**src/rtl/johnson_count_decoder.sv**
```systemverilog
// johnson_count_decoder
//   Receive-side decoder for a WIDTH-bit Johnson code bus.
//   It validates each sampled code and decodes it to a binary index.
//   It also tracks the step direction and flags illegal codes and skipped states.
//   Optional feature macro: JOHNSON_DEC_ERR_CNT_EN enables an 8-bit saturating error
//   counter on err_count. When the macro is undefined, err_count is tied to zero.
module johnson_count_decoder #(
  parameter int unsigned WIDTH      = 4,
  parameter int unsigned LOCK_COUNT = 2,
  localparam int unsigned IW        = $clog2(2 * WIDTH)
) (
  input  logic             clk,
  input  logic             rst_n,
  input  logic             sample_en,
  input  logic [WIDTH-1:0] johnson_in,
  input  logic             clear_err,
  output logic [IW-1:0]    index_out,
  output logic             index_valid,
  output logic             step,
  output logic             dir_up,
  output logic             code_err,
  output logic             seq_err,
  output logic             locked,
  output logic             err_sticky,
  output logic [7:0]       err_count
);

  localparam int unsigned N  = 2 * WIDTH;
  localparam int unsigned DW = IW + 1;
  localparam int unsigned CW = (LOCK_COUNT < 2) ? 1 : $clog2(LOCK_COUNT + 1);

  typedef enum logic [0:0] {
    UNLOCKED = 1'b0,
    LOCKED   = 1'b1
  } state_t;

  state_t        state_q, state_d;
  logic [CW-1:0] cnt_q, cnt_d;
  logic [IW-1:0] index_d;
  logic          index_valid_d;
  logic          step_d;
  logic          dir_up_d;
  logic          code_err_d;
  logic          seq_err_d;
  logic          err_sticky_d;
  logic          any_err_d;

  logic          code_legal;
  logic [IW-1:0] code_idx;
  logic [DW-1:0] diff_w;
  logic [IW-1:0] delta;
  logic          is_hold;
  logic          is_up;
  logic          is_dn;

  // Index of a Johnson code. A code with bit 0 set is in the filling half, so the index
  // is its count of ones. Otherwise it is in the emptying half, so the index is N minus
  // its count of ones.
  function automatic logic [IW-1:0] decode_idx(input logic [WIDTH-1:0] code);
    int unsigned ones;
    ones = 0;
    for (int i = 0; i < int'(WIDTH); i++) begin
      if (code[i]) ones++;
    end
    if (ones == 0) return '0;
    if (code[0]) return IW'(ones);
    return IW'(N - ones);
  endfunction

  // A legal code has at most one transition between adjacent bits.
  function automatic logic is_legal(input logic [WIDTH-1:0] code);
    logic [WIDTH-2:0] t;
    t = code[WIDTH-1:1] ^ code[WIDTH-2:0];
    return (t & (t - (WIDTH-1)'(1))) == '0;
  endfunction

  // Classify the new sample against the previous legal index, using a modulo-N distance.
  always_comb begin
    code_legal = is_legal(johnson_in);
    code_idx   = decode_idx(johnson_in);
    diff_w     = {1'b0, code_idx} + DW'(N) - {1'b0, index_out};
    if (diff_w >= DW'(N)) diff_w = diff_w - DW'(N);
    delta      = diff_w[IW-1:0];
    is_hold    = (delta == '0);
    is_up      = (delta == IW'(1));
    is_dn      = (delta == IW'(N - 1));
  end

  // Next state and next register values for the lock tracker.
  always_comb begin
    state_d       = state_q;
    cnt_d         = cnt_q;
    index_d       = index_out;
    dir_up_d      = dir_up;
    index_valid_d = 1'b0;
    step_d        = 1'b0;
    code_err_d    = 1'b0;
    seq_err_d     = 1'b0;

    if (sample_en) begin
      if (!code_legal) begin
        code_err_d = 1'b1;
        cnt_d      = '0;
        state_d    = UNLOCKED;
      end else begin
        index_d       = code_idx;
        index_valid_d = 1'b1;
        unique case (state_q)
          UNLOCKED: begin
            if (cnt_q == '0) begin
              cnt_d = CW'(1);
            end else if (is_hold || is_up || is_dn) begin
              cnt_d = cnt_q + CW'(1);
              if (!is_hold) begin
                step_d   = 1'b1;
                dir_up_d = is_up;
              end
            end else begin
              seq_err_d = 1'b1;
              cnt_d     = CW'(1);
            end
            if (cnt_d >= CW'(LOCK_COUNT)) state_d = LOCKED;
          end
          LOCKED: begin
            if (is_up || is_dn) begin
              step_d   = 1'b1;
              dir_up_d = is_up;
            end else if (!is_hold) begin
              seq_err_d = 1'b1;
              cnt_d     = CW'(1);
              state_d   = UNLOCKED;
            end
          end
          default: state_d = UNLOCKED;
        endcase
      end
    end

    any_err_d = code_err_d | seq_err_d;
    if (any_err_d)      err_sticky_d = 1'b1;
    else if (clear_err) err_sticky_d = 1'b0;
    else                err_sticky_d = err_sticky;
  end

  // State, lock counter and registered outputs.
  always_ff @(posedge clk or negedge rst_n) begin
    if (!rst_n) begin
      state_q     <= UNLOCKED;
      cnt_q       <= '0;
      index_out   <= '0;
      index_valid <= 1'b0;
      step        <= 1'b0;
      dir_up      <= 1'b0;
      code_err    <= 1'b0;
      seq_err     <= 1'b0;
      locked      <= 1'b0;
      err_sticky  <= 1'b0;
    end else begin
      state_q     <= state_d;
      cnt_q       <= cnt_d;
      index_out   <= index_d;
      index_valid <= index_valid_d;
      step        <= step_d;
      dir_up      <= dir_up_d;
      code_err    <= code_err_d;
      seq_err     <= seq_err_d;
      locked      <= (state_d == LOCKED);
      err_sticky  <= err_sticky_d;
    end
  end

`ifdef JOHNSON_DEC_ERR_CNT_EN
  // Saturating error counter. A new error in the same cycle as clear_err restarts it at 1.
  always_ff @(posedge clk or negedge rst_n) begin
    if (!rst_n) begin
      err_count <= 8'd0;
    end else if (any_err_d) begin
      if (clear_err)                err_count <= 8'd1;
      else if (err_count != 8'hFF)  err_count <= err_count + 8'd1;
    end else if (clear_err) begin
      err_count <= 8'd0;
    end
  end
`else
  assign err_count = 8'd0;
`endif

endmodule

```
**config.mk**
```make
export PLATFORM = asap7
export DESIGN_NAME = johnson_count_decoder
export DESIGN_NICKNAME = d
export VERILOG_FILES = /design/src/rtl/johnson_count_decoder.sv
export SDC_FILE = /design/constraint.sdc
export NUM_CORES = 1
export LEC_CHECK = 0
export BUFFER_PORTS_ARGS = -buffer_cell BUFx2_ASAP7_75t_R
export CAP_MARGIN = 25
export CORE_MARGIN = 2.5
export CORE_UTILIZATION = 45
export CORNER = BC
export DETAILED_ROUTE_END_ITERATION = 8
export PLACE_DENSITY = 0.76
export SLEW_MARGIN = 20
export SYNTH_ARGS = -nofsm -noshare
export SYNTH_HDL_FRONTEND = slang
export SYNTH_SLANG_ARGS = --single-unit
```
**constraint.sdc**
```tcl
# times in ps, capacitances in fF
create_clock -name clk -period 268 [get_ports clk]
set_input_delay 13.4 -clock clk [delete_from_list [all_inputs] [get_ports clk]]
set_output_delay 13.4 -clock clk [all_outputs]
set_load 10 [all_outputs]
```
### After elaboration in Yosys (flattened, before gate mapping)

Index checks and enable logic that the tools add are counted.

| storage, ports and cells | value |
|---|---|
| ROM bits | 0 |
| latch bits | 0 |
| RAM bits | 0 |
| word-level logic and storage cells | 93 |
| register bits | 12 |
| input bits | 8 |
| memories | 0 |
| output and inout port bits | 18 |

| operators by class | value |
|---|---|
| $mul | 0 |
| equal/unequal tests | 8 |
| magnitude comparators | 2 |
| shift-type cells | 0 |
| muxes and demuxes | 50 |
| $add $sub $neg | 9 |
| reductions and logical operators | 11 |
| divide/modulo/power cells | 0 |
| bitwise operators | 4 |

Operator list:

| kind | number |
|---|---|
| adder 32 x 1 -> 32 bit, second input constant | 3 |
| 2-to-1 mux 32 bit | 3 |
| zero test 32 bit | 1 |
| 2-to-1 mux 1 bit | 29 |
| 2-to-1 mux 2 bit | 8 |
| 2-to-1 mux 3 bit | 5 |
| case mux 1 bit (2 select lines) | 4 |
| zero test 3 bit | 2 |
| inequality test 2 bit, second input constant | 3 |
| inequality test 3 bit, second input constant | 2 |
| AND reduction 6 bit | 1 |
| subtractor 3 x 1 -> 3 bit, second input constant | 2 |
| adder 3 x 4 -> 4 bit, second input constant | 1 |
| >= comparator 4 bit, second input constant | 1 |
| case mux 2 bit (2 select lines) | 1 |
| subtractor 4 x 3 -> 4 bit | 1 |
| AND 3 bit | 1 |
| equality test 3 x 1 -> 1 bit, second input constant | 1 |
| equality test 3 bit, second input constant | 1 |
| logical OR 1 bit | 3 |
| AND reduction 3 bit | 1 |
| subtractor 1 x 3 -> 3 bit, first input constant | 1 |
| XOR 3 bit | 1 |
| adder 2 x 1 -> 2 bit, second input constant | 1 |
| 7 further kinds | 7 |

### Logic depth before layout (Yosys ltp)

Gate-level depths: netlist of run 1.

| logic depth | value |
|---|---|
| word-level depth | 28 |
| mapped depth | 11 |
| gate-level depth less buffers | 10 |

### Worst setup path after synthesis of run 1

OpenSTA, ideal clock, no wires.

| timing path | value |
|---|---|
| path type | input to register |
| from | in johnson_in[3] |
| to | reg err_sticky |
| data arrival time | 247.7 ps |
| setup time | 5.6 ps |
| stages | 11 |
| data required time | 262.4 ps |
| path buffers | 1 |
| setup slack | 14.6 ps |
| cells stage by stage | BUFx4f XOR2x2 XNOR2x1 OR2x2 FAx1 XNOR2x2 AO21x1 OA22x2 OR3x2 AND5x2 OR3x2 |

| between the ends | value |
|---|---|
| longest elaborated chain between the ends | 18 |
| elaborated cells on any way between the ends | 34 |
| those cells by class | 5 x add/sub; 1 x order compare; 2 x eq/ne; 16 x mux; 3 x bitwise; 7 x reduce/logical |

RTL lines:

| element | line | text |
|---|---|---|
| start: declaration | 15 | `input logic [WIDTH-1:0] johnson_in,` |
| 2-to-1 mux 32 bit | 63 | `if (code[i]) ones++;` |
| subtractor 1 x 3 -> 3 bit, or another cell as far along | 67 | `return IW'(N - ones);` |
| 2-to-1 mux 3 bit / 2-to-1 mux 1 bit (equally long branches) | 67, 65 |  |
| 2-to-1 mux 3 bit | 66 | `if (code[0]) return IW'(ones);` |
| adder 3 x 4 -> 4 bit | 81 | `diff_w = {1'b0, code_idx} + DW'(N) - {1'b0, index_out};` |
| subtractor 4 x 3 -> 4 bit | 81 |  |
| >= comparator 4 bit / subtractor 3 x 1 -> 3 bit (equally long branches) | 82 | `if (diff_w >= DW'(N)) diff_w = diff_w - DW'(N);` |
| 2-to-1 mux 3 bit | 82 |  |
| [3 not listed] | -- |  |
| 2-to-1 mux 1 bit | 112 | `end else if (is_hold \|\| is_up \|\| is_dn) begin` |
| 2-to-1 mux 1 bit | 110 | `if (cnt_q == '0) begin` |
| case mux 1 bit (2 select lines) | 108 | `unique case (state_q)` |
| 2-to-1 mux 1 bit * | 101 | `if (!code_legal) begin` |
| 2-to-1 mux 1 bit * | 100 | `if (sample_en) begin` |
| net seq_err_d | 44 | `logic seq_err_d;` |
| OR 1 bit * | 139 | `any_err_d = code_err_d \| seq_err_d;` |
| 2-to-1 mux 1 bit / nonzero test 2 bit (equally long branches) | -- |  |
| end signal: assignment | 168 | `err_sticky <= err_sticky_d;` |
| end: declaration | 24 | `output logic err_sticky,` |

Mark *: on every way through the listed nets, which the timed path passes. The rest lies on a longest branch.
A chain may end at the register's enable or synchronous reset.

### Final worst setup path of run 1

| timing path | value |
|---|---|
| from | reg index_out[0] |
| to | reg err_sticky |

| between the ends | value |
|---|---|
| longest elaborated chain between the ends | 13 |
| elaborated cells on any way between the ends | 20 |
| those cells by class | 2 x add/sub; 1 x order compare; 2 x eq/ne; 9 x mux; 1 x bitwise; 5 x reduce/logical |

RTL lines:

| element | line | text |
|---|---|---|
| start: declaration | 17 | `output logic [IW-1:0] index_out,` |
| start signal: assignment | 161 | `index_out <= index_d;` |
| subtractor 4 x 3 -> 4 bit * | 81 |  |
| >= comparator 4 bit / subtractor 3 x 1 -> 3 bit (equally long branches) | 82 |  |
| 2-to-1 mux 3 bit * | 82 |  |
| equality test 3 x 1 -> 1 bit / zero test 3 bit (equally long branches) | 85, 84 |  |
| logical OR 1 bit (2 in a row) | 112 |  |
| 2-to-1 mux 1 bit | 112 |  |
| 2-to-1 mux 1 bit | 110 |  |
| case mux 1 bit (2 select lines) * | 108 |  |
| 2-to-1 mux 1 bit * | 101 |  |
| 2-to-1 mux 1 bit * | 100 |  |
| net seq_err_d | 44 |  |
| OR 1 bit * | 139 |  |
| 2-to-1 mux 1 bit / nonzero test 2 bit (equally long branches) | -- |  |

Marked as above.

==> results.cfg, run 1 <==
[yosys]
synthCells = 104
ys_seq_area_frac = 0.340
synth.area.top_cells = DFFASRHQNx1 34%, AO21x1 5.9%, INVx1 5.9%
yosysWarnings = 1
synth_xor_area_frac = 0.0752
synth_compound_area_frac = 0.232
syn-cell-area_um2 = 13.4
synth_cell_types = 29
synthAdderAreaFrac = 0.0153
syn_avg_cell_area_um2 = 0.129
synth_seq_cells = 12
synthDominantCellAreaShare = 0.340
synth_top_area_cell = DFFASRHQNx1
synth_comb_area_leader = compound AO/OA/AOI/OAI gates
synth-simple-area-share = 0.181

[route]
dr_wl_m4_um = 34
m2_length_um = 79
wl_per_cell_um = 1.47
wl_um = 258
route.vias.total = 936
first_pass_iters = 2
route.m3.wl_um = 130
drc = 0
ant_nets = 0
avgViaCountPerCell = 5.35
drt-initial-drc-count = 18

[power]
intPower_w = 0.000200
swShare = 0.451
clockPowerShare = 0.150
comb_power_share = 0.584
p_per_area_nw_per_um2 = 22400
irDropWorstVdd_mv = 10.0
power_switching_w = 0.000165
power.share.sequential = 0.266
p_leak_nw = 7.84

[critical_path]
crit_fanout = 5
cp.required_ps = 296
critical_path_class = reg2reg
r2r_slack_ps = 34
arrival_ps = 263
start_kind = flip-flop
timing.rr.start = index_out[0]
cp-startpoint = index_out[0]
cp-end-kind = flip-flop
worst_r2r_path_depth = 8
rr_endpoint = err_sticky
endpoint = err_sticky

[cts]
clockBufferDepth = 2
root_buffer = BUFx2
cts.sinks = 12
htree_num_levels = 1
cts_tree = built
clk_latency_ps = 30
ctsResizeCount = 0
clkTransAtPathRegs_ps = 17
cts_buffers = 3

[cells_and_area]
multi_input_area_um2 = 6.74
synthToLayoutAreaGrowth_pct = 21.7
largest_register_ffs = 3
drive_gt1_frac = 0.358
n_antenna_cell = 0
post-route-util = 0.587
final_nets = 147
fillCellCount = 174
register_area_um2 = 4.55
top_regs = index_out x3, cnt_q x2
top_register = index_out

[timing]
drv_slew = 0
hold_viol = 0
setup_violations = 0
fmax_ghz = 4.27
setup_ws_ps = 33.8
rsz0062_at_grt = no
skew_ps = 1.93
finalCriticalPeriod_ps = 234
relSlewSlack = 0.871
final.period_utilization = 0.874
worstMarginPinSlew_ps = 41.4
tns_ps = 0
holdWs_ps = 2.48

[global_routing]
grt_pass1_wl_um = 410
grt_usage = 0.0289
grt_pass1_vias = 880
grt_overflow = 0
grt_max_degree = 14

[flow_run]
drv_cap = 0

[placed_design]
dpl.hpwl_um = 222
gp_congestion = 0.449
portBuffers = 17
place_ws_ps = 7.93

[floorplanning]
die_w_um = 10.5
die_h_um = 10.5
coreArea_um2 = 27.7
start_util = 0.483
die_area_um2 = 109
io_pins = 26
fp-row-count = 19

[worst_hold_path]
whs_path_depth = 2
hp-class = in2reg

[outcome]
run_status = completed
-- final cells by class --
| type | instances | share of cell area |
|---|---|---|
| inverters | 18 | 0.0484 |
| flip-flops and latches | 12 | 0.280 |
| clock buffers | 4 | 0.0242 |
| tie cells | 20 | 0.0538 |
| well taps | 38 | 0.0681 |
| multi-input cells | 59 | 0.414 |
| repair buffers | 24 | 0.112 |
-- metal layers --
| layer | up-vias | GRT usage | share of wire |
|---|---|---|---|
| M7 | - | 0 | 0 |
| M6 | 0 | 0 | 0 |
| M5 | 0 | 0.0165 | 0.050 |
| M4 | 15 | 0.0174 | 0.13 |
| M3 | 54 | 0.0579 | 0.50 |
| M2 | 498 | 0.0500 | 0.31 |
| M1 | 369 | - | - |
-- logic make-up (layout without fill, tap and decap cells) --
| group | after synthesis | in the layout |
|---|---|---|
| other cells | 2 | 20 |
| simple gates | 24 | 24 |
| xor+xnor | 6 | 6 |
| buf+inv | 31 | 46 |
| fa+ha+maj | 1 | 1 |
| compound gates | 28 | 28 |
| flops | 12 | 12 |
-- stage by stage --
stage	cell area, um^2	power [W]	instances
floorplan	14.2	0.000283	122
global route	16.3	0.000377	175
detailed placement	15.7	0.000312	169
CTS	16.3	0.000367	175
global placement	15.7	0.000310	169
finish	16.3	0.000365	175
-- how the worst min path moves through the flow --
stage                         start        to  slack (ps)
after floorplan               rst_n  cnt_q[0]          -4
after global placement        rst_n  cnt_q[1]          18
after detailed placement      rst_n  cnt_q[0]          18
after CTS                 sample_en  cnt_q[1]           2
after global routing      sample_en  cnt_q[1]           3
final                     sample_en  cnt_q[1]           2
-- critical path: stages, from the launching register on --
cell,delay [ps]
DFFASRHQNx1,45
OR2x2,21
FAx1,17
XNOR2x2,31
AO21x1,17
OA22x2,23
OR3x2,31
AND5x2,24
OR3x2,23
-- cell usage after synthesis --
master       instances
INVx1               18
DFFASRHQNx1         12
AO21x1               9
BUFx2                9
AND3x1               5
NAND2x1              5
OA21x2               5
OAI21x1              4
AND2x2               3
AOI21x1              3
BUFx6f               3
OA22x2               3
XNOR2x1              3
NOR2x1               2
OA211x2              2
OR2x2                2
OR3x1                2
OR3x2                2
XOR2x2               2
AND5x2               1
AO221x1              1
AOI211x1             1
BUFx4f               1
FAx1                 1
NAND3x1              1
OR4x1                1
TIEHIx1              1
TIELOx1              1
XNOR2x2              1
-- power groups by stage --
stage	clock network (W)	registers, W	logic, W
2_1_floorplan	0	0.0000964	0.000186
3_3_place_gp	0	0.0000982	0.000212
3_5_place_dp	0	0.0000988	0.000214
4_1_cts	0.0000552	0.0000972	0.000215
5_1_grt	0.0000571	0.0000982	0.000222
6_report	0.0000547	0.0000969	0.000213
-- cell usage in the layout (no fill, tap or decap) --
| master | instances |
|---|---|
| AND2x2 | 3 |
| AND3x1 | 5 |
| AND5x2 | 1 |
| AO21x1 | 9 |
| AO221x1 | 1 |
| AOI211x1 | 1 |
| AOI21x1 | 3 |
| BUFx2 | 22 |
| BUFx3 | 5 |
| BUFx8 | 1 |
| DFFASRHQNx1 | 12 |
| FAx1 | 1 |
| INVx1 | 18 |
| NAND2x1 | 5 |
| NAND3x1 | 1 |
| NOR2x1 | 2 |
| OA211x2 | 2 |
| OA21x2 | 5 |
| OA22x2 | 3 |
| OAI21x1 | 4 |
| OR2x2 | 2 |
| OR3x1 | 2 |
| OR3x2 | 2 |
| OR4x1 | 1 |
| TIEHIx1 | 12 |
| TIELOx1 | 8 |
| XNOR2x1 | 3 |
| XNOR2x2 | 1 |
| XOR2x2 | 2 |
-- timing repair --
action                                 in CTS  in global routing
endpoints found under the hold margin      12                  0
hold buffers                                2                  0
setup buffers                               0                  0
Power figures use the tool's default switching activity.
==> inputs of run 2 (changes only) <==
--- a/config.mk
+++ b/config.mk
@@ -8,10 +8,10 @@
 export BUFFER_PORTS_ARGS = -buffer_cell BUFx2_ASAP7_75t_R
 export CAP_MARGIN = 25
 export CORE_MARGIN = 2.5
-export CORE_UTILIZATION = 45
+export CORE_UTILIZATION = 40
 export CORNER = BC
 export DETAILED_ROUTE_END_ITERATION = 8
-export PLACE_DENSITY = 0.76
+export PLACE_DENSITY = 0.62
 export SLEW_MARGIN = 20
 export SYNTH_ARGS = -nofsm -noshare
 export SYNTH_HDL_FRONTEND = slang
==> results.cfg, run 2 (synthesized netlist as in run 1, its figures left out) <==
[critical_path]
cp-end-kind = flip-flop
start_kind = flip-flop
slowest_delay_ps = 44
arrival_ps = 261
worst_r2r_path_depth = 8
crit_cells = 8
cp.required_ps = 295
r2r_slack_ps = 34
worst-path-buf-inv = 0
cp_common_cell = OR3x2
critical_path.top_delay_family = simple AND/OR/NAND/NOR gates
critical_path_class = reg2reg
path_cells = OR2x2 > FAx1 > XNOR2x2 > AO21x1 > OA22x2 > OR3x2 > AND5x2 > OR3x2
crit_fanout = 5
critical_path.slowest_cell = DFFASRHQNx1

[cells_and_area]
fillCellCount = 186
final_cell_mix = 22 x BUFx2, 18 x INVx1, 12 x DFFASRHQNx1, 12 x TIEHIx1, 9 x AO21x1
final_common_cell = BUFx2
largest_register_ffs = 3
final_nets = 147
synthToLayoutAreaGrowth_pct = 20.8
n_antenna_cell = 0
drive_gt1_frac = 0.353
top_register = index_out
layout.cells.non_filler = 176
top_regs = index_out x3, cnt_q x2

[timing]
skew_ps = 1.48
tns_ps = 0
rsz0062_at_grt = no
finalCriticalPeriod_ps = 234
drv_slew = 0
final.period_utilization = 0.873
hold_viol = 0
fmax_ghz = 4.27
relSlewSlack = 0.870
worstMarginPinSlew_ps = 41.7
setup_violations = 0

[power]
comb_power_share = 0.616
clockPowerShare = 0.104
swShare = 0.469
irDropWorstVdd_mv = 6.68
p_per_area_nw_per_um2 = 21400
p_leak_nw = 7.69
power_switching_w = 0.000162
power.share.sequential = 0.280
intPower_w = 0.000184

[cts]
clk_latency_ps = 29
clkTransAtPathRegs_ps = 15
htree_num_levels = 1
cts_buffers = 3
root_buffer = BUFx2
cts_tree = built
cts_setup_buffers = 0
ctsResizeCount = 0
clockBufferDepth = 2
cts.sinks = 12

[floorplanning]
die_area_um2 = 116
start_util = 0.433
coreArea_um2 = 30.9
die_h_um = 10.8
die_w_um = 10.8
io_pins = 26
fp-row-count = 20

[route]
wl_um = 250
wl_per_cell_um = 1.42
avgViaCountPerCell = 5.07
first_pass_iters = 2
route.vias.total = 892
drc = 0
ant_nets = 0
drt-initial-drc-count = 14

[global_routing]
grt_overflow = 0
grt_pass1_vias = 817
grt_usage = 0.0274
grt_pass1_wl_um = 394
grt_max_degree = 14

[worst_hold_path]
whs_path_depth = 2
hp-class = in2reg

[outcome]
run_status = completed

[placed_design]
post-place-cells = 171
portBuffers = 17
gp_congestion = 0.463
dpl.hpwl_um = 216

[flow_run]
drv_cap = 0
## run 2: power by group through the flow
stage | clock (W) | sequential (W) | combinational [W]
floorplan | 0 | 0.0000964 | 0.000186
global placement | 0 | 0.0000982 | 0.000212
detailed placement | 0 | 0.0000983 | 0.000213
CTS | 0.0000370 | 0.0000969 | 0.000215
global route | 0.0000400 | 0.0000980 | 0.000221
finish | 0.0000359 | 0.0000968 | 0.000213
## run 2: path summary, 6_finish.rpt
kind	end	from
worst max register to register	err_sticky	index_out[0]
worst max-delay path	err_sticky	index_out[0]
max in group asynchronous	dir_up	rst_n
worst min register to register	cnt_q[1]	cnt_q[1]
worst min-delay path	cnt_q[1]	sample_en
min in group asynchronous	index_out[1]	rst_n
## run 2: what timing repair did
item                                   in CTS  in global routing
endpoints found under the hold margin      12                  0
setup endpoints to repair                   0                  0
hold buffers                                2                  0
## run 2: layout make-up
class | instances | area, um^2 | share of cell area
Sequential cell | 12 | 4.55 | 0.282
Inverter | 18 | 0.787 | 0.0487
Timing Repair Buffer | 24 | 1.82 | 0.113
Tie cell | 20 | 0.875 | 0.0542
Tap cell | 40 | 1.17 | 0.0722
Multi-Input combinational cell | 59 | 6.74 | 0.417
Clock buffer | 3 | 0.219 | 0.0135
## run 2: through the flow
step	utilization	cell area [um^2]	power [W]	worst slack [ps]	hold slack [ps]
after global placement	0.511	15.8	0.000310	12.1	17.8
after CTS	0.523	16.2	0.000348	34.1	1.32
after floorplan	-	14.2	0.000283	14.6	-3.50
after global routing	0.523	16.2	0.000359	28.0	1.74
final	0.523	16.2	0.000346	34.1	2.49
after detailed placement	0.511	15.8	0.000312	8.45	17.8
## run 2: layer usage
metal	vias up	track usage	wire length, um
M3	35	0.0488	111
M1	367	-	-
M2	474	0.0532	91
M5	0	0.0184	20
M4	16	0.0152	26
M6	0	0	0
M7	-	0	0
==> inputs of run 3 (changes only) <==
--- a/config.mk
+++ b/config.mk
@@ -11,6 +11,7 @@
 export CORE_UTILIZATION = 40
 export CORNER = BC
 export DETAILED_ROUTE_END_ITERATION = 8
+export MAX_ROUTING_LAYER = M5
 export PLACE_DENSITY = 0.62
 export SLEW_MARGIN = 20
 export SYNTH_ARGS = -nofsm -noshare
==> results.cfg, run 3 (synthesized netlist as in run 1, its figures left out) <==
[placed_design]
dpl.hpwl_um = 221
place_ws_ps = 9.11
portBuffers = 17
gp_congestion = 0.481

[cts]
cts_buffers = 3
ctsResizeCount = 0
clkTransAtPathRegs_ps = 19
clk_latency_ps = 30
cts.sinks = 12
clockBufferDepth = 2
htree_num_levels = 1
cts_setup_buffers = 0
root_buffer = BUFx2
cts_tree = built

[timing]
finalCriticalPeriod_ps = 232
rsz0062_at_grt = no
drv_slew = 0
setup_ws_ps = 35.6
skew_ps = 0.456
tns_ps = 0
fmax_ghz = 4.30
hold_viol = 0
final.period_utilization = 0.867
worstMarginPinSlew_ps = 41.9
setup_violations = 0
relSlewSlack = 0.869

[power]
p_leak_nw = 7.84
power_switching_w = 0.000166
swShare = 0.454
p_per_area_nw_per_um2 = 22400
intPower_w = 0.000200
irDropWorstVdd_mv = 8.71
clockPowerShare = 0.152
comb_power_share = 0.583
power.share.sequential = 0.265

[worst_hold_path]
hp-class = in2reg
hp-start = sample_en
hold_end = cnt_q[1]
whs_path_depth = 2

[floorplanning]
die_area_um2 = 116
die_h_um = 10.8
start_util = 0.433
die_w_um = 10.8
io_pins = 26
coreArea_um2 = 30.9
fp-row-count = 20

[route]
drc = 0
wl_per_cell_um = 1.49
wl_um = 263
ant_nets = 0
first_pass_iters = 2
m2_length_um = 91
dr_wl_m4_um = 27
route.m3.wl_um = 124
avgViaCountPerCell = 5.24
route.vias.total = 927
drt-initial-drc-count = 32

[global_routing]
grt_pass1_vias = 852
grt_usage = 0.0368
grt_max_degree = 14
grt_pass1_wl_um = 412
grt_overflow = 0

[cells_and_area]
synthToLayoutAreaGrowth_pct = 22.1
top_regs = index_out x3, cnt_q x2
drive_gt1_frac = 0.358
n_antenna_cell = 0
largest_register_ffs = 3
fillCellCount = 202
top_register = index_out
post-route-util = 0.528
final_common_cell = BUFx2
final_cell_mix = 22 x BUFx2, 18 x INVx1, 12 x DFFASRHQNx1, 12 x TIEHIx1, 9 x AO21x1
final_nets = 147

[critical_path]
timing.rr.start = index_out[0]
cp-end-kind = flip-flop
start_kind = flip-flop
r2r_slack_ps = 36
rr_endpoint = err_sticky
arrival_ps = 260
crit_fanout = 5
cp.required_ps = 296
critical_path_class = reg2reg
worst_r2r_path_depth = 8

[outcome]
run_status = completed

[flow_run]
drv_cap = 0
run 3: cell count changes in the layout (fill, tap and decap cells not counted):
cell / previous run / this run
BUFx8: 0 / 1
run 3: cell type report:
| type | count | area (um^2) | share of cell area |
|---|---|---|---|
| multi-input cells | 59 | 6.74 | 0.413 |
| flip-flops and latches | 12 | 4.55 | 0.279 |
| inverters | 18 | 0.787 | 0.0482 |
| well taps | 40 | 1.17 | 0.0714 |
| tie cells | 20 | 0.875 | 0.0536 |
| repair buffers | 24 | 1.82 | 0.112 |
| clock buffers | 4 | 0.394 | 0.0241 |
run 3: power by group through the flow:
stage / Clock [W] / Sequential [W] / Combinational, W
after floorplan: 0 / 0.0000964 / 0.000186
after global placement: 0 / 0.0000980 / 0.000212
after detailed placement: 0 / 0.0000988 / 0.000213
after CTS: 0.0000558 / 0.0000971 / 0.000215
after global routing: 0.0000579 / 0.0000980 / 0.000222
final: 0.0000557 / 0.0000971 / 0.000214
run 3: how the worst max path moves through the flow:
stage,from,to,cells past startpoint
global route,index_out[0],err_sticky,8
global placement,johnson_in[2],err_sticky,11
CTS,index_out[0],err_sticky,8
floorplan,johnson_in[3],err_sticky,11
detailed placement,johnson_in[0],err_sticky,11
finish,index_out[0],err_sticky,8
run 3: through the flow:
stage | std cells | hold WS (ps) | area, um^2 | total power [W]
2_1_floorplan | 122 | -3.50 | 14.2 | 0.000283
6_report | 177 | 0.403 | 16.3 | 0.000366
3_5_place_dp | 171 | 17.9 | 15.8 | 0.000312
4_1_cts | 177 | 0.526 | 16.3 | 0.000368
3_3_place_gp | 171 | 17.8 | 15.8 | 0.000310
5_1_grt | 177 | 0.339 | 16.3 | 0.000378
run 3: layer usage:
layer / part of all wire / GRT usage
M2: 0.35 / 0.0536
M3: 0.47 / 0.0545
M4: 0.10 / 0.0149
M5: 0.076 / 0.0159
M6: 0 / -
M7: 0 / -
run 3: worst max-delay path: stages (launching register included):
cell,delay (ps)
DFFASRHQNx1,45
OR2x2,20
FAx1,17
XNOR2x2,31
AO21x1,16
OA22x2,22
OR3x2,31
AND5x2,25
OR3x2,23
run 3: repair_timing:
action / 4_1_cts / 5_1_grt
endpoints found under the setup margin: 0 / 0
endpoints found under the hold margin: 12 / 0
hold buffers: 2 / 0
